==> config.mk <==
export PLATFORM = ihp-sg13g2
export DESIGN_NAME = jtag_tdo_packer
export DESIGN_NICKNAME = d
export VERILOG_FILES = /design/src/rtl/jtag_pkg.sv /design/src/rtl/jtag_byte_fifo.sv /design/src/rtl/jtag_tdo_packer.sv
export SDC_FILE = /design/constraint.sdc
export NUM_CORES = 1
export LEC_CHECK = 0
export BUFFER_PORTS_ARGS = -buffer_cell sg13g2_buf_4
export CORE_MARGIN = 20
export CORE_UTILIZATION = 35
export CTS_BUF_LIST = sg13g2_buf_8
export DETAILED_ROUTE_END_ITERATION = 7
export GPL_TIMING_DRIVEN = 0
export PLACE_DENSITY_LB_ADDON = 0.08
export RECOVER_POWER = 100
export SYNTH_ARGS = -nofsm -noshare
export SYNTH_HDL_FRONTEND = slang
export SYNTH_SLANG_ARGS = --single-unit
==> constraint.sdc <==
create_clock -name clock -period 1.5 [get_ports clock]
set_input_delay 0.3 -clock clock [delete_from_list [all_inputs] [get_ports clock]]
set_output_delay 0.3 -clock clock [all_outputs]
set_load 0.05 [all_outputs]
==> src/rtl/jtag_pkg.sv <==
// Shared definitions for the OpenJTAG result path: flag positions, entry width, packer FSM states.
package jtag_pkg;

   localparam int unsigned JTAG_RES_FLUSH   = 0;
   localparam int unsigned JTAG_RES_MAXBITS = 8;

   typedef enum logic [0:0] {
      StIdle,
      StHold
   } jtag_pack_state_e;

   // Low `count` bits set; counts of 8 or more give all ones.
   function automatic logic [7:0] count_mask(input logic [3:0] count);
      logic [7:0] mask;
      mask = '0;
      for (int unsigned i = 0; i < JTAG_RES_MAXBITS; i++) begin
         mask[i] = (4'(i) < count);
      end
      return mask;
   endfunction

endpackage

==> src/rtl/jtag_byte_fifo.sv <==
// Synchronous FIFO accepting up to two writes and one read per cycle, with a free-slot count.
module jtag_byte_fifo #(
   parameter int unsigned OUT_DEPTH = 4,
   parameter int unsigned WIDTH     = 9
) (
   input  logic                           clock,
   input  logic                           reset_n,
   input  logic [1:0]                     wr_num,
   input  logic [WIDTH-1:0]               wr_data0,
   input  logic [WIDTH-1:0]               wr_data1,
   input  logic                           rd_en,
   output logic [WIDTH-1:0]               rd_data,
   output logic                           rd_valid,
   output logic [$clog2(OUT_DEPTH):0]     free_count
);

   localparam int unsigned Aw = $clog2(OUT_DEPTH);

   logic [WIDTH-1:0] r_mem [OUT_DEPTH];
   logic [Aw-1:0]    r_wr_ptr;
   logic [Aw-1:0]    r_rd_ptr;
   logic [Aw:0]      r_count;
   logic [Aw-1:0]    w_wr_ptr1;
   logic             w_rd;

   assign w_wr_ptr1  = r_wr_ptr + Aw'(1);
   assign w_rd       = rd_en && (r_count != '0);
   assign rd_valid   = (r_count != '0);
   assign rd_data    = r_mem[r_rd_ptr];
   assign free_count = (Aw+1)'(OUT_DEPTH) - r_count;

   always_ff @(posedge clock or negedge reset_n) begin
      if (!reset_n) begin
         r_mem    <= '{default: '0};
         r_wr_ptr <= '0;
         r_rd_ptr <= '0;
         r_count  <= '0;
      end else begin
         if (wr_num != 2'd0) r_mem[r_wr_ptr] <= wr_data0;
         if (wr_num == 2'd2) r_mem[w_wr_ptr1] <= wr_data1;
         r_wr_ptr <= r_wr_ptr + Aw'(wr_num);
         if (w_rd) r_rd_ptr <= r_rd_ptr + Aw'(1);
         r_count  <= r_count + (Aw+1)'(wr_num) - (Aw+1)'(w_rd);
      end
   end

endmodule

==> src/rtl/jtag_tdo_packer.sv <==
// Packs variable-width TDO result entries LSB-first into bytes for the host endpoint buffer.
module jtag_tdo_packer
   import jtag_pkg::*;
#(
   parameter int unsigned OUT_DEPTH = 4
) (
   input  logic       clock,
   input  logic       reset_n,
   input  logic       res_valid,
   input  logic [3:0] res_flags,
   input  logic [3:0] res_count,
   input  logic [7:0] res_bits,
   output logic       res_pop,
   output logic [7:0] out_data,
   output logic       out_valid,
   input  logic       out_ready,
   output logic       out_last,
   output logic       err,
   input  logic       clear_err
);

   localparam int unsigned     OutAw   = $clog2(OUT_DEPTH);
   localparam logic [OutAw:0]  MinFree = (OutAw+1)'(2);

   jtag_pack_state_e r_state, w_state_next;
   logic             r_res_pop;
   logic             w_accept;
   logic             r_ent_flush;
   logic [3:0]       r_ent_count;
   logic [7:0]       r_ent_bits;
   logic [14:0]      r_acc, w_acc_next;
   logic [2:0]       r_fill, w_fill_next;
   logic             r_err, w_err_set;
   logic             w_merge, w_legal;
   logic [14:0]      w_m;
   logic [3:0]       w_n;
   logic [1:0]       w_wr_num;
   logic [8:0]       w_wr_data0, w_wr_data1;
   logic [OutAw:0]   w_free;
   logic [8:0]       w_rd_data;
   logic             w_unused;

   assign w_unused = ^res_flags[3:1];

   always_comb begin
      w_state_next = r_state;
      w_accept     = 1'b0;
      unique case (r_state)
         StIdle: begin
            // Two free slots cover the worst case of a full byte plus a flushed partial.
            if (res_valid && (w_free >= MinFree)) begin
               w_accept     = 1'b1;
               w_state_next = StHold;
            end
         end
         StHold:  w_state_next = StIdle;
         default: w_state_next = StIdle;
      endcase
   end

   assign w_merge = (r_state == StHold);
   assign w_legal = (r_ent_count != 4'd0) && (r_ent_count <= 4'(JTAG_RES_MAXBITS));

   always_comb begin
      w_wr_num    = 2'd0;
      w_wr_data0  = '0;
      w_wr_data1  = '0;
      w_acc_next  = r_acc;
      w_fill_next = r_fill;
      w_err_set   = 1'b0;
      w_m = r_acc | ({7'd0, r_ent_bits & count_mask(r_ent_count)} << r_fill);
      w_n = {1'b0, r_fill} + r_ent_count;
      if (w_merge) begin
         if (!w_legal) begin
            w_err_set = 1'b1;
         end else begin
            if (w_n >= 4'd8) begin
               w_wr_data0 = {1'b0, w_m[7:0]};
               w_wr_num   = 2'd1;
               w_m        = w_m >> 8;
               w_n        = w_n - 4'd8;
            end
            if (r_ent_flush && (w_n != 4'd0)) begin
               if (w_wr_num == 2'd0) w_wr_data0 = {1'b1, w_m[7:0]};
               else                  w_wr_data1 = {1'b1, w_m[7:0]};
               w_wr_num = w_wr_num + 2'd1;
               w_n      = 4'd0;
            end else if (r_ent_flush && (w_wr_num != 2'd0)) begin
               w_wr_data0[8] = 1'b1;
            end
            w_acc_next  = w_m & ((15'd1 << w_n) - 15'd1);
            w_fill_next = w_n[2:0];
         end
      end
   end

   always_ff @(posedge clock or negedge reset_n) begin
      if (!reset_n) begin
         r_state     <= StIdle;
         r_res_pop   <= 1'b0;
         r_ent_flush <= 1'b0;
         r_ent_count <= '0;
         r_ent_bits  <= '0;
         r_acc       <= '0;
         r_fill      <= '0;
         r_err       <= 1'b0;
      end else begin
         r_state   <= w_state_next;
         r_res_pop <= w_accept;
         if (w_accept) begin
            r_ent_flush <= res_flags[JTAG_RES_FLUSH];
            r_ent_count <= res_count;
            r_ent_bits  <= res_bits;
         end
         r_acc  <= w_acc_next;
         r_fill <= w_fill_next;
         r_err  <= w_err_set | (r_err & ~clear_err);
      end
   end

   jtag_byte_fifo #(
      .OUT_DEPTH (OUT_DEPTH),
      .WIDTH     (9)
   ) u_out_fifo (
      .clock      (clock),
      .reset_n    (reset_n),
      .wr_num     (w_wr_num),
      .wr_data0   (w_wr_data0),
      .wr_data1   (w_wr_data1),
      .rd_en      (out_ready),
      .rd_data    (w_rd_data),
      .rd_valid   (out_valid),
      .free_count (w_free)
   );

   assign res_pop  = r_res_pop;
   assign out_data = w_rd_data[7:0];
   assign out_last = w_rd_data[8];
   assign err      = r_err;

endmodule

==> results of run 1 <==
[layout make-up]
| type | count | area share |
|---|---|---|
| Multi-Input combinational cell | 361 | 0.395 |
| Timing Repair Buffer | 193 | 0.215 |
| Inverter | 25 | 0.0132 |
| Clock inverter | 15 | 0.00752 |
| Sequential cell | 68 | 0.308 |
| Buffer | 27 | 0.0251 |
| Clock buffer | 17 | 0.0369 |
[metal layers]
layer   GRT usage  share of wire  vias up
Metal3      0.118           0.43      130
Metal2      0.190           0.53     2096
Metal4    0.00136          0.034        0
Metal1          -              -     2224
Metal5          0              0        -
[power by group through the flow]
stage	clock network, mW	logic (mW)	registers [mW]
floorplan	0	3.37	3.83
global placement	0	4.55	3.88
detailed placement	0	4.74	3.89
CTS	1.47	5.88	3.92
global route	1.55	7.14	4.00
finish	1.44	6.61	3.93
[synth_stat cells (2+ instances only)]
cell type,n
a21o_1,12
a21oi_1,31
a21oi_2,3
a221oi_1,8
a22oi_1,27
and2_1,15
and3_1,2
and4_1,3
buf_1,27
buf_2,8
buf_4,4
dfrbpq_1,68
inv_1,25
mux2_1,31
mux4_1,9
nand2_1,69
nand2b_1,8
nand3_1,10
nand3b_1,4
nand4_1,6
nor2_1,29
nor2b_1,8
nor3_1,10
nor4_1,9
nor4_2,3
o21ai_1,40
or2_1,4
or3_1,5
xnor2_1,10
xor2_1,3
[per-stage QoR]
stage                     std cells  hold WS [ns]  power (mW)  TNS (ns)
final                           706         0.226        12.0     -5.95
after global routing            706         0.204        12.7    -11.49
after CTS                       683         0.213        11.3     -2.84
after detailed placement        564         0.277        8.63    -34.16
after global placement          523         0.270        8.44    -18.77
after floorplan                 495         0.260        7.20   -0.0435
[path summary, 6_finish.rpt]
check,to,slack (ns),cells past startpoint
worst max register to register,u_out_fifo.r_mem[22]$_DFFE_PN0P_,-0.20,12
worst max-delay path,u_out_fifo.r_mem[22]$_DFFE_PN0P_,-0.20,12
max in group asynchronous,r_ent_bits[0]$_DFFE_PN0P_,0.44,4
min in group asynchronous,u_out_fifo.r_mem[24]$_DFFE_PN0P_,0.48,2
worst min-delay path,r_ent_bits[4]$_DFFE_PN0P_,0.23,3
worst min register to register,u_out_fifo.r_mem[5]$_DFFE_PN0P_,0.29,2
[logic make-up (layout without fill, tap and decap cells)]
group | count (synthesis) | after routing | synth area share
DFF | 68 | 68 | 0.424
muxes | 40 | 40 | 0.115
buffers and inverters | 66 | 277 | 0.0677
and+or+nand+nor | 187 | 187 | 0.210
AOI/OAI and AO/OA | 121 | 121 | 0.159
xor gates and xnor gates | 13 | 13 | 0.0240
[timing repair]
item,in CTS,in global routing
endpoints found under the setup margin,64,56
setup buffers,102,31
pin swaps,57,40
gates resized for setup,126,71
cloned,0,0
[registers in the layout (all words and copies together), names as in the netlist]
name / flops
err: 1
u_out_fifo.r_rd_ptr: 2
res_pop: 1
r_ent_bits: 8
r_acc: 7
r_ent_count: 4
u_out_fifo.r_wr_ptr: 2
u_out_fifo.r_mem: 36
u_out_fifo.r_count: 3
r_fill: 3
r_ent_flush: 1
[critical path: cells and delay by family (launching register included)]
kind	cells	cell delay, ns
buffers and inverters	5	0.48
AO/OA/AOI/OAI	3	0.41
multiplexers	2	0.28
AND/OR/NAND/NOR	2	0.21
flip-flops	1	0.21
==> flow_summary_export.csv, run 1 <==
group,metric,value,unit
outcome,outcome,"finished with violations",
outcome,violations,"fanout limit, setup timing",
cells_and_area,utilization,0.506,
cells_and_area,design_area,0.0109,mm²
timing,setup_viol,46,
power,peakVddDrop,0.00817,V
routing,wire_per_inst,28.9,µm
timing,finalMaxSlewViolations,0,
yosys,yosysSeqAreaShare,0.424,
yosys,syn_inst,495,
routing,post-route-drc-count,0,
yosys,yosysWarnings,1,
power,power_density,1100,mW/mm²
cells_and_area,fin_nets,714,
timing,slew_headroom,0.898,
routing,vias,4450,
floorplan,fp-row-count,38,
worst_hold_path,min_path_type,"primary input to flip-flop",
clock_network,clock-root-buffer,"buf_8",
global_routing,grt_overflow,0,
power,switching_share,0.355,
clock_network,htree_levels,4,
clock_network,cts.sinks,68,
yosys,yosys-top-cells-area,"dfrbpq_1 (42%), mux2_1 (7.2%), nand2_1 (6.4%), o21ai_1 (4.6%), mux4_1 (4.4%)",
clock_network,cts_hold_buf,0,
clock_network,cts_buffers,17,
setup_path,r2r_start,"r_ent_count[0]$_DFFE_PN0P_",
cells_and_area,regArea,0.00334,mm²
floorplan,nWellTaps,0,
setup_path,max_stage_delay,0.23,ns
timing,finalClockSkew,0.00825,ns
timing,fin_crit,1.70,ns
setup_path,required,1.61,ns
floorplan,core_area,0.0214,mm²
routing,wl_metal4,699,µm
yosys,synth_top_area_cell,"dfrbpq_1",
floorplan,die_area,0.0360,mm²
floorplan,pin_count,33,
setup_path,crit_type,"flip-flop to flip-flop",
floorplan,die_x,190,µm
placement,gp_congestion,0.495,
global_routing,antenna_found_initial,0,
yosys,synth_top_area_share,0.424,
timing,tightest_slew,0.256,ns
routing,wl_metal3,8810,µm
placement,dp_hpwl,13700,µm
timing,finalWorstSetupSlack,-0.203,ns
timing,drv_fanout,1,
timing,hold_violations,0,
cells_and_area,areaGrowthSynthToFinish,38.2,%
yosys,synth_cell_types,34,
routing,metal2_length,10900,µm
cells_and_area,layout_common_cells,"buf_1 (117), dfrbpq_1 (62), nand2_1 (54)",
routing,via_per_inst,6.30,
clock_network,insertion_delay,0.23,ns
routing,antenna_left,0,
worst_hold_path,hp-start,"res_bits[4]",
setup_path,endpoint_kind,"flip-flop",
cells_and_area,layout_commonest_cell,"buf_1",
floorplan,start_util,0.366,
global_routing,grt_start_max_net_pins,17,
setup_path,crit_slowest_cell,"a221oi_1",
placement,post-place-ws,-0.911,ns
yosys,syn_avg_cell_area,15.9,µm²
power,pwr-share-clk,0.120,
power,seq_power_share,0.328,
floorplan,die_y,190,µm
cells_and_area,drive_above_1_share,0.275,
yosys,syn-num-nets,516,
power,intPower,7.73,mW
cells_and_area,diodes,0,
yosys,synth_seq_cells,68,
cells_and_area,multi_input_area,0.00428,mm²
placement,placed_cell_area,0.00860,mm²
yosys,netlist_area,0.00786,mm²
timing,rsz0062_at_grt,"true",
timing,fmax,0.587,GHz
setup_path,arrival,1.82,ns
clock_network,cts_tree,"done",
yosys,ys.flop_type,"dfrbpq_1",
routing,drt-total-wl,20400,µm
setup_path,worstPathCellList,"buf_1 -> and2_2 -> a221oi_1 -> o21ai_1 -> buf_4 -> buf_8 -> o21ai_1 -> buf_2 -> and2_2 -> buf_8 -> mux2_1 -> mux2_1",
power,combPwrFrac,0.552,
placement,portBuffers,28,
global_routing,grt_pass1_wl,30900,µm
cells_and_area,n_fill_cell,1232,
power,p_sw,4.25,mW
routing,drt_iter0_markers,273,
timing,fin_crit_sh,1.14,
clock_network,cts_buffer_depth,2,
setup_path,start_kind,"flip-flop",
setup_path,path_max_fanout,7,
power,p_leak,741,nW
run,maxCapViolations,0,
clock_network,clk_pin_slew,0.03,ns
setup_path,crit_start,"r_ent_count[0]$_DFFE_PN0P_",
routing,dr.pass1.iters,4,
global_routing,grt_use_total,0.0754,
global_routing,grt_pass1_vias,4460,
(Power assumes the default switching activity.)
==> run 2, diff against run 1 <==
--- a/config.mk
+++ b/config.mk
@@ -8,7 +8,6 @@
 export BUFFER_PORTS_ARGS = -buffer_cell sg13g2_buf_4
 export CORE_MARGIN = 20
 export CORE_UTILIZATION = 35
-export CTS_BUF_LIST = sg13g2_buf_8
 export DETAILED_ROUTE_END_ITERATION = 7
 export GPL_TIMING_DRIVEN = 0
 export PLACE_DENSITY_LB_ADDON = 0.08
==> run 2 against run 1 <==
  * The run still ends with fanout limit, setup timing unresolved
  * Cell area increased by 0.22%
  * Non-clock buffer count fell by 16
  * Maximum frequency increased by 0.76%
  * Largest cell class unchanged
  * Critical path type unchanged
  * Sequential share of layout area decreased by 0.083 points
  * Sequential cell count is the same
  * Clock skew down 0.0026 ns
  * Global-route usage increased by 0.11 points
  * Die area stayed put
  * Worst hold slack got worse by 0.064 ns
  * Total power rose by 4.0%
  * Combinational power shrank 6.5%
  * Largest power group unchanged
==> flow_summary_export.csv, run 2 (synthesis gave the netlist of run 1 again) <==
group,metric,value,unit
setup_path,worst-path-buf-inv,5,
timing,hold_violations,0,
run,maxCapViolations,0,
routing,drt_iter0_markers,231,
timing,fin_crit,1.69,ns
timing,finalWorstSetupSlack,-0.190,ns
cells_and_area,diodes,0,
clock_network,cts.sinks,68,
global_routing,grt_overflow,0,
clock_network,clock-root-buffer,"buf_8",
timing,finalClockSkew,0.00569,ns
power,p_leak,743,nW
setup_path,max_stage_delay,0.20,ns
timing,setup_viol,47,
routing,post-route-drc-count,0,
outcome,outcome,"finished with violations",
timing,finalMaxSlewViolations,0,
floorplan,start_util,0.366,
placement,gp_congestion,0.495,
global_routing,grt_pass1_vias,4471,
routing,dr.pass1.iters,4,
floorplan,die_x,190,µm
floorplan,core_area,0.0214,mm²
routing,antenna_left,0,
cells_and_area,largest_reg_flops,36,
placement,portBuffers,28,
cells_and_area,layout_commonest_cell,"buf_1",
cells_and_area,instances_no_fill,690,
clock_network,cts_tree,"done",
cells_and_area,layout_common_cells,"buf_1 (118), dfrbpq_1 (63), nand2_1 (58)",
cells_and_area,drive_above_1_share,0.249,
global_routing,antenna_found_initial,0,
timing,rsz0062_at_grt,"true",
worst_hold_path,min_path_type,"primary input to flip-flop",
worst_hold_path,hp-start,"res_bits[4]",
timing,tightest_slew,0.310,ns
setup_path,start_kind,"flip-flop",
routing,wire_per_inst,29.3,µm
global_routing,grt_pass1_wl,31200,µm
setup_path,r2r-end,"u_out_fifo.r_mem[22]$_DFFE_PN0P_",
outcome,violations,"fanout limit, setup timing",
cells_and_area,areaGrowthSynthToFinish,38.5,%
setup_path,path_max_fanout,8,
timing,fmax,0.592,GHz
routing,drt-total-wl,20200,µm
floorplan,nWellTaps,0,
timing,hold_slack,0.161,ns
setup_path,rrSetupSlack,-0.19,ns
setup_path,path_delay_family,"buffers and inverters",
placement,dpl.cell_count,564,
placement,dp_hpwl,13700,µm
power,peakVddDrop,0.0151,V
setup_path,worst-r2r-cell-count,12,
timing,fin_crit_sh,1.13,
setup_path,worstSetupEndpoint,"u_out_fifo.r_mem[22]$_DFFE_PN0P_",
setup_path,endpoint_kind,"flip-flop",
floorplan,pin_count,33,
setup_path,r2r_start,"r_fill[2]$_DFFE_PN0P_",
setup_path,required,1.68,ns
setup_path,crit_type,"flip-flop to flip-flop",
global_routing,grt_start_max_net_pins,17,
cells_and_area,fin_nets,698,
global_routing,grt_use_total,0.0764,
setup_path,path_depth,12,
routing,vias,4375,
clock_network,cts_buffers,17,
clock_network,cts_buffer_depth,2,
setup_path,worstPathCellList,"buf_16 -> xnor2_1 -> a221oi_1 -> o21ai_1 -> buf_4 -> buf_8 -> o21ai_1 -> buf_2 -> and2_2 -> buf_8 -> mux2_1 -> mux2_1",
floorplan,die_area,0.0360,mm²
floorplan,die_y,190,µm
setup_path,crit_slowest_cell,"dfrbpq_2",
setup_path,arrival,1.87,ns
floorplan,fp-row-count,38,
clock_network,htree_levels,4,
cells_and_area,biggestRegsByFlops,"u_out_fifo.r_mem: 36 flops, r_ent_bits: 8 flops, r_acc: 7 flops",
power,power_density,1150,mW/mm²
timing,drv_fanout,1,
timing,slew_headroom,0.876,
setup_path,crit_start,"r_fill[2]$_DFFE_PN0P_",
clock_network,clk_pin_slew,0.03,ns
routing,via_per_inst,6.34,
cells_and_area,max_flop_register,"u_out_fifo.r_mem",
clock_network,insertion_delay,0.30,ns
run 2: cell count changes in the layout (fill, tap and decap cells not counted), moves of 3 or more:
cell	previous run	this run
buf_2	32	27
buf_4	35	32
nand2_2	15	11
nand2_1	54	58
inv_1	38	35
buf_16	5	19
buf_8	48	28
run 2: worst reg2reg max path: stages (launching register included):
cell,delay (ns)
dfrbpq_2,0.20
buf_16,0.08
xnor2_1,0.13
a221oi_1,0.19
o21ai_1,0.12
buf_4,0.10
buf_8,0.08
o21ai_1,0.05
buf_2,0.11
and2_2,0.13
buf_8,0.10
mux2_1,0.16
mux2_1,0.12
run 2: layer usage:
| metal | GRT usage | wire (µm) | vias to the layer above |
|---|---|---|---|
| Metal5 | 0 | 0 | - |
| Metal4 | 0.000865 | 898 | 0 |
| Metal3 | 0.119 | 8910 | 125 |
| Metal2 | 0.194 | 10400 | 2057 |
| Metal1 | - | - | 2193 |
run 2: cell type report:
class | count | area, µm²
inverter | 25 | 140
clock inverter | 12 | 65.3
clock buffer | 20 | 771
sequential | 68 | 3340
fill | 1234 | 10600
buffer | 26 | 254
multi-input combinational | 361 | 4250
timing repair buffer | 178 | 2060
run 2: through the flow:
step	instance area (µm²)	TNS, ns	setup WS [ns]	utilization	power (mW)
floorplan	7900	-0.0435	-0.00643	-	7.20
global placement	8300	-18.77	-0.584	0.387	8.44
detailed placement	8600	-34.16	-0.911	0.401	8.63
CTS	10700	-2.65	-0.128	0.499	12.3
global route	10900	-10.23	-0.263	0.507	13.2
finish	10900	-5.70	-0.190	0.507	12.5
run 2: how the worst min path moves through the flow:
stage / endpoint / slack (ns) / depth (start not counted)
2_1_floorplan: u_out_fifo.r_mem[0]$_DFFE_PN0P_ / 0.26 / 2
3_3_place_gp: u_out_fifo.r_mem[0]$_DFFE_PN0P_ / 0.27 / 2
3_5_place_dp: u_out_fifo.r_mem[0]$_DFFE_PN0P_ / 0.28 / 2
4_1_cts: r_ent_bits[4]$_DFFE_PN0P_ / 0.14 / 3
5_1_grt: r_ent_bits[4]$_DFFE_PN0P_ / 0.14 / 3
6_report: r_ent_bits[4]$_DFFE_PN0P_ / 0.16 / 3
run 2: repair_timing:
action / in CTS / in global routing
endpoints found under the setup margin: 64 / 57
resized for setup: 128 / 36
hold buffers: 0 / 0
setup buffers: 102 / 18
pin swaps: 48 / 28
run 2: where the power goes:
group	switching, mW	internal [mW]
Sequential	0.345	3.59
Clock	0.717	1.64
Combinational	3.22	2.96
==> run 3, diff against run 2 <==
--- a/config.mk
+++ b/config.mk
@@ -10,7 +10,7 @@
 export CORE_UTILIZATION = 35
 export DETAILED_ROUTE_END_ITERATION = 7
 export GPL_TIMING_DRIVEN = 0
-export PLACE_DENSITY_LB_ADDON = 0.08
+export PLACE_DENSITY_LB_ADDON = 0.3
 export RECOVER_POWER = 100
 export SYNTH_ARGS = -nofsm -noshare
 export SYNTH_HDL_FRONTEND = slang
==> run 3 against run 2 <==
  * The run still ends with fanout limit, setup timing unresolved
  * Clock power fell by 2%
  * Largest cell class unchanged
  * Critical path depth did not move
  * Cell area rose by 1.5%
  * Sequential share of layout area fell by 0.43 points
  * Clock skew fell by 0.0012 ns
  * Sequential power barely moved
==> flow_summary_export.csv, run 3 (synthesis gave the netlist of run 1 again) <==
group,metric,value,unit
timing,finalClockSkew,0.00447,ns
floorplan,die_x,190,µm
global_routing,grt_pass1_wl,30100,µm
clock_network,clock-root-buffer,"buf_8",
floorplan,die_y,190,µm
global_routing,grt_pass1_vias,4451,
timing,slew_headroom,0.864,
setup_path,max_stage_delay,0.20,ns
timing,fin_setup_tns,-6.32,ns
routing,dr.pass1.iters,4,
cells_and_area,drive_above_1_share,0.255,
global_routing,grt_use_total,0.0730,
routing,vias,4482,
clock_network,cts_tree,"done",
cells_and_area,instances_no_fill,693,
timing,fin_crit_sh,1.13,
placement,dpl.cell_count,565,
cells_and_area,diodes,0,
setup_path,start_kind,"flip-flop",
outcome,outcome,"finished with violations",
setup_path,arrival,1.87,ns
clock_network,cts.sinks,68,
floorplan,fp-row-count,38,
placement,dp_hpwl,13200,µm
timing,finalWorstSetupSlack,-0.194,ns
cells_and_area,fin_nets,701,
power,p_leak,749,nW
floorplan,core_area,0.0214,mm²
global_routing,antenna_found_initial,0,
run,maxCapViolations,0,
power,totalPowerFinal,12.7,mW
routing,drt-total-wl,20100,µm
setup_path,path_max_fanout,7,
routing,drt_iter0_markers,230,
clock_network,htree_levels,4,
clock_network,insertion_delay,0.29,ns
routing,wire_per_inst,29.0,µm
clock_network,cts_buffer_depth,2,
timing,finalMaxSlewViolations,0,
routing,via_per_inst,6.47,
timing,tightest_slew,0.342,ns
setup_path,crit_slowest_cell,"dfrbpq_2",
cells_and_area,max_flop_register,"u_out_fifo.r_mem",
timing,fin_crit,1.69,ns
clock_network,cts_buffers,17,
setup_path,worstPathCellList,"buf_8 -> a22oi_1 -> o21ai_1 -> a21oi_1 -> buf_2 -> buf_8 -> o21ai_1 -> buf_2 -> buf_8 -> buf_2 -> nand3_1 -> xnor2_1",
placement,portBuffers,28,
power,power_density,1150,mW/mm²
setup_path,required,1.67,ns
worst_hold_path,min_path_type,"primary input to flip-flop",
floorplan,die_area,0.0360,mm²
timing,fmax,0.590,GHz
global_routing,grt_overflow,0,
setup_path,crit_type,"flip-flop to flip-flop",
timing,rsz0062_at_grt,"true",
timing,setup_viol,44,
global_routing,grt_start_max_net_pins,17,
cells_and_area,layout_common_cells,"buf_1 (116), dfrbpq_1 (62), nand2_1 (58)",
floorplan,start_util,0.366,
placement,gp_congestion,0.500,
cells_and_area,design_area,0.0110,mm²
floorplan,pin_count,33,
routing,antenna_left,0,
clock_network,cts_hold_buf,0,
timing,drv_fanout,1,
setup_path,endpoint_kind,"flip-flop",
power,peakVddDrop,0.0150,V
cells_and_area,areaGrowthSynthToFinish,40.5,%
timing,hold_slack,0.166,ns
placement,placed_cell_area,0.00861,mm²
cells_and_area,layout_commonest_cell,"buf_1",
cells_and_area,largest_reg_flops,36,
timing,hold_violations,0,
clock_network,clk_pin_slew,0.03,ns
outcome,violations,"fanout limit, setup timing",
floorplan,nWellTaps,0,
routing,post-route-drc-count,0,
cells_and_area,biggestRegsByFlops,"u_out_fifo.r_mem: 36 flops, r_ent_bits: 8 flops, r_acc: 7 flops",
==> run 3: changes by cell type in the layout (fill, tap and decap cells not counted), moves of 3 or more <==
cell / change
a21oi_1: +3
a21oi_2: -3
buf_16: +3
nor4_1: -4
nor4_2: +4
==> run 3: cell type report <==
cell class                 count  area (µm²)
inverter                      25         140
buffer                        27         298
timing repair buffer         180        2150
clock inverter                12        65.3
multi-input combinational    361        4270
clock buffer                  20         771
fill                        1170       10400
sequential                    68        3340
==> run 3: through the flow <==
stage          setup slack [ns]   util
2_1_floorplan          -0.00643      -
3_3_place_gp             -0.514  0.387
3_5_place_dp             -0.843  0.401
4_1_cts                  -0.108  0.489
5_1_grt                  -0.315  0.515
6_report                 -0.194  0.515
==> run 3: path summary, 6_finish.rpt <==
| path | to | from | slack, ns | depth (start not counted) |
|---|---|---|---|---|
| worst max-delay path | u_out_fifo.r_count[0]$_DFF_PN0_ | r_fill[0]$_DFFE_PN0P_ | -0.19 | 12 |
| worst min-delay path | r_ent_bits[0]$_DFFE_PN0P_ | res_bits[0] | 0.17 | 3 |
| worst max register to register | u_out_fifo.r_count[0]$_DFF_PN0_ | r_fill[0]$_DFFE_PN0P_ | -0.19 | 12 |
| worst min register to register | u_out_fifo.r_mem[0]$_DFFE_PN0P_ | u_out_fifo.r_mem[0]$_DFFE_PN0P_ | 0.28 | 2 |
| max in group asynchronous | r_ent_bits[2]$_DFFE_PN0P_ | reset_n | 0.56 | 4 |
| min in group asynchronous | r_fill[2]$_DFFE_PN0P_ | reset_n | 0.41 | 2 |
==> run 3: routing by layer <==
| metal | global-route usage | wire [µm] | up-vias |
|---|---|---|---|
| Metal1 | - | - | 2202 |
| Metal2 | 0.181 | 10300 | 2099 |
| Metal3 | 0.118 | 8770 | 181 |
| Metal4 | 0 | 1000 | 0 |
| Metal5 | 0 | 0 | - |
==> run 3: critical path, delay by kind of cell, from the launching register on <==
family	cells	cell delay [ns]
simple gates	1	0.14
buf+inv	6	0.59
flops	1	0.20
xor+xnor	1	0.12
compound gates	4	0.52
==> run 3: repair_timing <==
action	in CTS	in global routing
setup buffers	82	40
pin swaps	63	53
endpoints found under the setup margin	63	57
resized for setup	105	72
==> run 3: power by group <==
group	switching (mW)	internal, mW
Combinational	3.33	3.15
Sequential	0.353	3.59
Clock	0.683	1.64
